File: src/rtl/piso_shifter.sv
// piso_shifter: parallel-in serial-out shifter with a power-of-two bit period.
//
// A word captured on an accepted load is shifted out MSB first, each bit held
// for 2^DIV_BITS clk cycles. busy marks the shifting interval, done pulses for
// one cycle after the last bit period, and ovr flags a load request made while
// a word was already in flight.
//
// Parameters
//   WIDTH     parallel word width in bits (>= 2)
//   DIV_BITS  log2 of the bit period in clk cycles (>= 1)
//
// Ports
//   clk   in   system clock, rising edge
//   rst   in   synchronous active-high reset
//   load  in   level-sampled request to start transmitting din
//   din   in   parallel word, sampled on an accepted load
//   sdo   out  serial data, MSB first; 0 while idle
//   busy  out  high while a word is being shifted out
//   done  out  one-cycle pulse after the final bit period
//   ovr   out  sticky: load requested while busy; cleared by rst or next accepted load
module piso_shifter #(
    parameter int unsigned WIDTH    = 8,
    parameter int unsigned DIV_BITS = 26
) (
    input  logic             clk,
    input  logic             rst,
    input  logic             load,
    input  logic [WIDTH-1:0] din,
    output logic             sdo,
    output logic             busy,
    output logic             done,
    output logic             ovr
);

    localparam int unsigned   CNT_W    = (WIDTH > 1) ? $clog2(WIDTH) : 1;
    localparam logic [CNT_W-1:0] LAST_BIT = CNT_W'(WIDTH - 1);

    typedef enum logic {
        IDLE  = 1'b0,
        SHIFT = 1'b1
    } state_e;

    state_e              state_q, state_d;
    logic [DIV_BITS-1:0] presc_q, presc_d;
    logic [CNT_W-1:0]    bit_cnt_q, bit_cnt_d;
    logic [WIDTH-1:0]    shreg_q, shreg_d;
    logic                sdo_q, sdo_d;
    logic                busy_q, busy_d;
    logic                done_q, done_d;
    logic                ovr_q, ovr_d;
    // Set while the load level that started the current word is still held;
    // a continuously held load must not count as an overrun.
    logic                hold_q, hold_d;
    logic                tick_c;

    // End of a bit period: prescaler at its all-ones terminal value.
    assign tick_c = (state_q == SHIFT) && (&presc_q);

    // Next-state and output decode.
    always_comb begin
        state_d   = state_q;
        presc_d   = presc_q;
        bit_cnt_d = bit_cnt_q;
        shreg_d   = shreg_q;
        ovr_d     = ovr_q;
        hold_d    = hold_q;
        done_d    = 1'b0;

        unique case (state_q)
            IDLE: begin
                presc_d = '0;
                if (load) begin
                    shreg_d   = din;
                    bit_cnt_d = '0;
                    ovr_d     = 1'b0;
                    hold_d    = 1'b1;
                    state_d   = SHIFT;
                end
            end

            SHIFT: begin
                // Free-running; wraps to 0 at the end of each bit period.
                presc_d = presc_q + DIV_BITS'(1);
                // A fresh rising request (not the held one) is an overrun.
                if (load && !hold_q) begin
                    ovr_d = 1'b1;
                end
                hold_d = hold_q & load;
                if (tick_c) begin
                    if (bit_cnt_q == LAST_BIT) begin
                        state_d   = IDLE;
                        bit_cnt_d = '0;
                        done_d    = 1'b1;
                    end else begin
                        shreg_d   = {shreg_q[WIDTH-2:0], 1'b0};
                        bit_cnt_d = bit_cnt_q + CNT_W'(1);
                    end
                end
            end
        endcase

        // Outputs registered from next-state values so they align with state_q.
        busy_d = (state_d == SHIFT);
        sdo_d  = (state_d == SHIFT) ? shreg_d[WIDTH-1] : 1'b0;
    end

    // State and output registers.
    always_ff @(posedge clk) begin
        if (rst) begin
            state_q   <= IDLE;
            presc_q   <= '0;
            bit_cnt_q <= '0;
            shreg_q   <= '0;
            sdo_q     <= 1'b0;
            busy_q    <= 1'b0;
            done_q    <= 1'b0;
            ovr_q     <= 1'b0;
            hold_q    <= 1'b0;
        end else begin
            state_q   <= state_d;
            presc_q   <= presc_d;
            bit_cnt_q <= bit_cnt_d;
            shreg_q   <= shreg_d;
            sdo_q     <= sdo_d;
            busy_q    <= busy_d;
            done_q    <= done_d;
            ovr_q     <= ovr_d;
            hold_q    <= hold_d;
        end
    end

    assign sdo  = sdo_q;
    assign busy = busy_q;
    assign done = done_q;
    assign ovr  = ovr_q;

endmodule

File: config.mk
export PLATFORM = asap7
export DESIGN_NAME = piso_shifter
export DESIGN_NICKNAME = d
export VERILOG_FILES = /design/src/rtl/piso_shifter.sv
export SDC_FILE = /design/constraint.sdc
export NUM_CORES = 1
export LEC_CHECK = 0
export BUFFER_PORTS_ARGS = -buffer_cell BUFx2_ASAP7_75t_R
export CAP_MARGIN = 20
export CORE_ASPECT_RATIO = 1.4
export CORE_UTILIZATION = 61
export CORNER = TC
export CTS_CLUSTER_SIZE = 28
export DETAILED_ROUTE_END_ITERATION = 10
export PLACE_DENSITY_LB_ADDON = 0.15
export SYNTH_ARGS = -nofsm -noshare
export SYNTH_HDL_FRONTEND = slang
export SYNTH_SLANG_ARGS = --single-unit
File: constraint.sdc
# times in ps, capacitances in fF
create_clock -name clk -period 800 [get_ports clk]
set_input_delay 80 -clock clk [delete_from_list [all_inputs] [get_ports clk]]
set_output_delay 80 -clock clk [all_outputs]
set_load 1 [all_outputs]
# After elaboration in Yosys (flattened, before gate mapping)
# Cells that the tools add are included.
# W data, S select, Z words.
[classes]
n_addsub = 2
eq_ne = 5
mux = 19
bitwise = 4
reduce_logical = 9
[ops]
columns = ["cell", "n"]
rows = [
  ["$pmux W26 S2", 1],
  ["$add A26 B1 Y26 const B", 1],
  ["$reduce_and A26 Y1", 1],
  ["$mux W8", 3],
  ["$pmux W8 S2", 1],
  ["$mux W3", 3],
  ["$mux W1", 7],
  ["$pmux W1 S2", 3],
  ["$pmux W3 S2", 1],
  ["$ne A2 B1 Y1 const B", 2],
  ["$ne A2 B2 Y1 const B", 2],
  ["$reduce_and A2 Y1", 2],
  ["$add A3 B1 Y3 const B", 1],
  ["$eq A3 B3 Y1 const B", 1],
  ["$not A1 Y1", 3],
  ["$reduce_and A3 Y1", 1],
  ["$reduce_or A3 Y1", 1],
  ["$logic_and A1 B1 Y1", 2],
  ["$reduce_or A2 Y1", 1],
  ["$and A1 B1 Y1", 1],
  ["$logic_not A1 Y1", 1],
]
[word_totals]
register_bits = 42
input_bits = 11
elab_cells = 48

# Longest topological paths before layout
[depth]
word_depth = 6
mapped_depth = 8
mapped_depth_nobuf = 5

# Worst setup path before layout
# No wires, ideal clock.
[synth_path]
path_type = "flip-flop to flip-flop"
start = "register presc_q[0]"
end = "register presc_q[17]"
arrival_ps = 294.7
slack_ps = 485.2
path_stages_with_launch = 9
path_cell_list = "DFFHQNx1 OR5x1 BUFx6f OR4x1 BUFx6f BUFx12f OR3x1 NAND2x1 AND3x2"
[synth_between]
elab_chain_len = 2
[synth_lines]
columns = ["item", "line_no", "rtl"]
rows = [
  ["from (decl)", "44", "logic [DIV_BITS-1:0] presc_q, presc_d;"],
  ["from (signal assigned)", "121", "presc_q <= presc_d;"],
  ["$add A26 B1 Y26", "83", "presc_d = presc_q + DIV_BITS'(1);"],
  ["$pmux W26 S2", "69", "unique case (state_q)"],
]
# No other way between the ends.
# A chain may end at the register's enable or synchronous reset.

# Worst setup path in the final report
[layout_path]
start = "register presc_q[0]"
end = "register presc_q[24]"
# Same word-level chain as after synthesis.

==> summary.txt <==
top post-synthesis cells by count -> DFFHQNx1, NAND2x1, AND3x1
Setup TNS -> 0 ps
Port-buffer cells -> 14
mapped cell area -> 27.2 um2
ANT nets after route -> 0
PwrDens -> 3610 nW/um2
CTS root buf -> BUFx2
ys async rst share -> 0
Die Y -> 9.90 um
Critical Path Sink Type -> flop
later-pin clock latency in the skew report -> 54 ps
IO Count -> 15
final-report setup violation count -> 0
RSZ-0062 raised after global routing -> false
Die Span X -> 7.64 um
GPL Wtd Cong -> 0.501
DR WL M3 -> 210 um
Synth area leader -> DFFHQNx1
synthesized flop and latch total -> 42
Remaining Overflow, GRT -> 0
DRC Markers -> 0
via count -> 1648
Initial Utilization -> 0.641
Critical Path AT -> 416 ps
CP startpoint kind -> flop
gr usage total -> 0.0658
area growth from synthesis to layout -> 8.95%
share of the synthesized area in the top cell type -> 0.450
Worst Hold Class -> input port to flop
Cells on Worst Hold Path -> 2
# fillers -> 223
maximum VDD drop -> 1790 uV
Area contributors post-synth -> DFFHQNx1, NAND2x1, AND3x1
Syn Inst Count -> 197
CTS tree -> done
TritonRoute pass-1 iters -> 2
outcome -> finished, final reports clean
first-pass GRT wire length -> 668 um
clock slew at reported path FFs -> 36 ps
M4 WL -> 19 um
Num CTS Buffers -> 5
Fmax -> 2680 MHz
Seq/Total Area, Yosys -> 0.450
Final Hold Viols -> 0
Distinct cells, synth -> 29
# Max-Cap Violations -> 0
M2 wire length -> 150 um
hold_buf cts -> 0
nets -> 220
Avg WL per Cell -> 1.46 um
Max Buffers Root-to-Sink -> 2
Mapped Nets -> 208
Max transition margin -> 0.466
H-tree levels -> 2
antenna diode count -> 0
largest net degree at the start of global routing -> 27
worst-margin pin slew -> 171 ps
CP max FO -> 17
max-slew violation count -> 0
CP Class -> flop to flop
final WL -> 388 um
mean area per synthesized cell -> 0.138 um2
Iter 0 DRT Violations -> 40
fin crit share -> 0.467
most numerous cell in the Yosys netlist -> DFFHQNx1
Final min period -> 374 ps
routing usage on M3 -> 0.136
global routing usage on M4 -> 0.0213
dpl hpwl -> 278 um
# Post-CTS Setup Buffers -> 0
LEAKAGE -> 24.4 nW
hold_ws -> 54.4 ps
Worst Reg-to-Reg Cells -> 5
layout cell share with drive strength beyond 1 -> 0.273
Syn. warnings -> 1
vias per inst -> 6.22
Core Box Area -> 42.5 um2
M2 usage -> 0.142
CTS sink cnt -> 42
post-CTS sizing -> 0
row cnt -> 28
vias in the first global route -> 1629
die area -> 75.7 um2
Synth Flop Type -> DFFHQNx1
layer with the highest usage -> M2
final clock skew -> 5.03 ps
CP required -> 842 ps
==> cells in the final DEF, fill, tap and decap left out, drive strengths merged, types with 6 or more instances in the layout <==
cell    synthesis  layout
BUF             9      21
NOR2            7       7
INV            15      15
OR4             8       8
OR3            18      18
OA21           10      10
AND3           19      19
AOI21           7       7
OAI21           6       6
NAND2          19      19
DFFHQN         42      42
AND2            8       8
==> sequential cells by signal (all words and copies together) (netlist names) <==
register,count
presc_q,26
shreg_q,8
bit_cnt_q,3
done,1
hold_q,1
ovr,1
busy,1
sdo,1
==> where the power goes <==
group,switching [W],internal [W]
sequential,0.000000923,0.0000630
combinational,0.00000388,0.00000331
clock,0.0000192,0.0000168
total,0.0000240,0.0000831
==> critical path, stage by stage (launching register included) <==
cell and delay, ps:
DFFHQNx1 72, OR5x1 76, OR4x1 96, OR3x2 65, NOR3x1 20, OA211x2 30
==> area by class of cell <==
class	instances	area [um2]	area share
multi-input cells	131	13.3	0.449
flip-flops and latches	42	12.2	0.413
well taps	56	1.63	0.0551
repair buffers	14	1.02	0.0344
clock buffers	7	0.773	0.0261
inverters	15	0.656	0.0221
==> routing by layer <==
metal  vias up  share of wire
M7           -              0
M6           0              0
M5           0          0.021
M4           9          0.049
M3          47           0.54
M2         890           0.39
M1         702              -
==> stage by stage <==
step           cell area [um2]  power [W]   util  worst slack, ps  std cells
4_1_cts                   29.6   0.000107  0.698              426        265
6_report                  29.6   0.000107  0.698              426        265
5_1_grt                   29.6   0.000109  0.698              416        265
3_5_place_dp              28.9  0.0000739  0.680              428        258
3_3_place_gp              28.9  0.0000738  0.680              436        258
2_1_floorplan             27.2  0.0000723      -              485        197
==> logic make-up (layout without fill, tap and decap cells) <==
| family | Yosys count | in the layout | synth area share |
|---|---|---|---|
| and+or+nand+nor | 93 | 93 | 0.322 |
| DFF | 42 | 42 | 0.450 |
| AOI/OAI and AO/OA | 33 | 33 | 0.138 |
| buffers and inverters | 24 | 36 | 0.0606 |
| xor gates and xnor gates | 5 | 5 | 0.0295 |
==> final timing paths <==
check	start	endpoint	slack, ps
hold reg to reg	shreg_q[1]	shreg_q[1]	64
setup / recovery	presc_q[0]	presc_q[24]	426
hold / removal	rst	shreg_q[3]	54
setup reg to reg	presc_q[0]	presc_q[24]	426
Note: power is estimated with default switching activity, not from simulation.
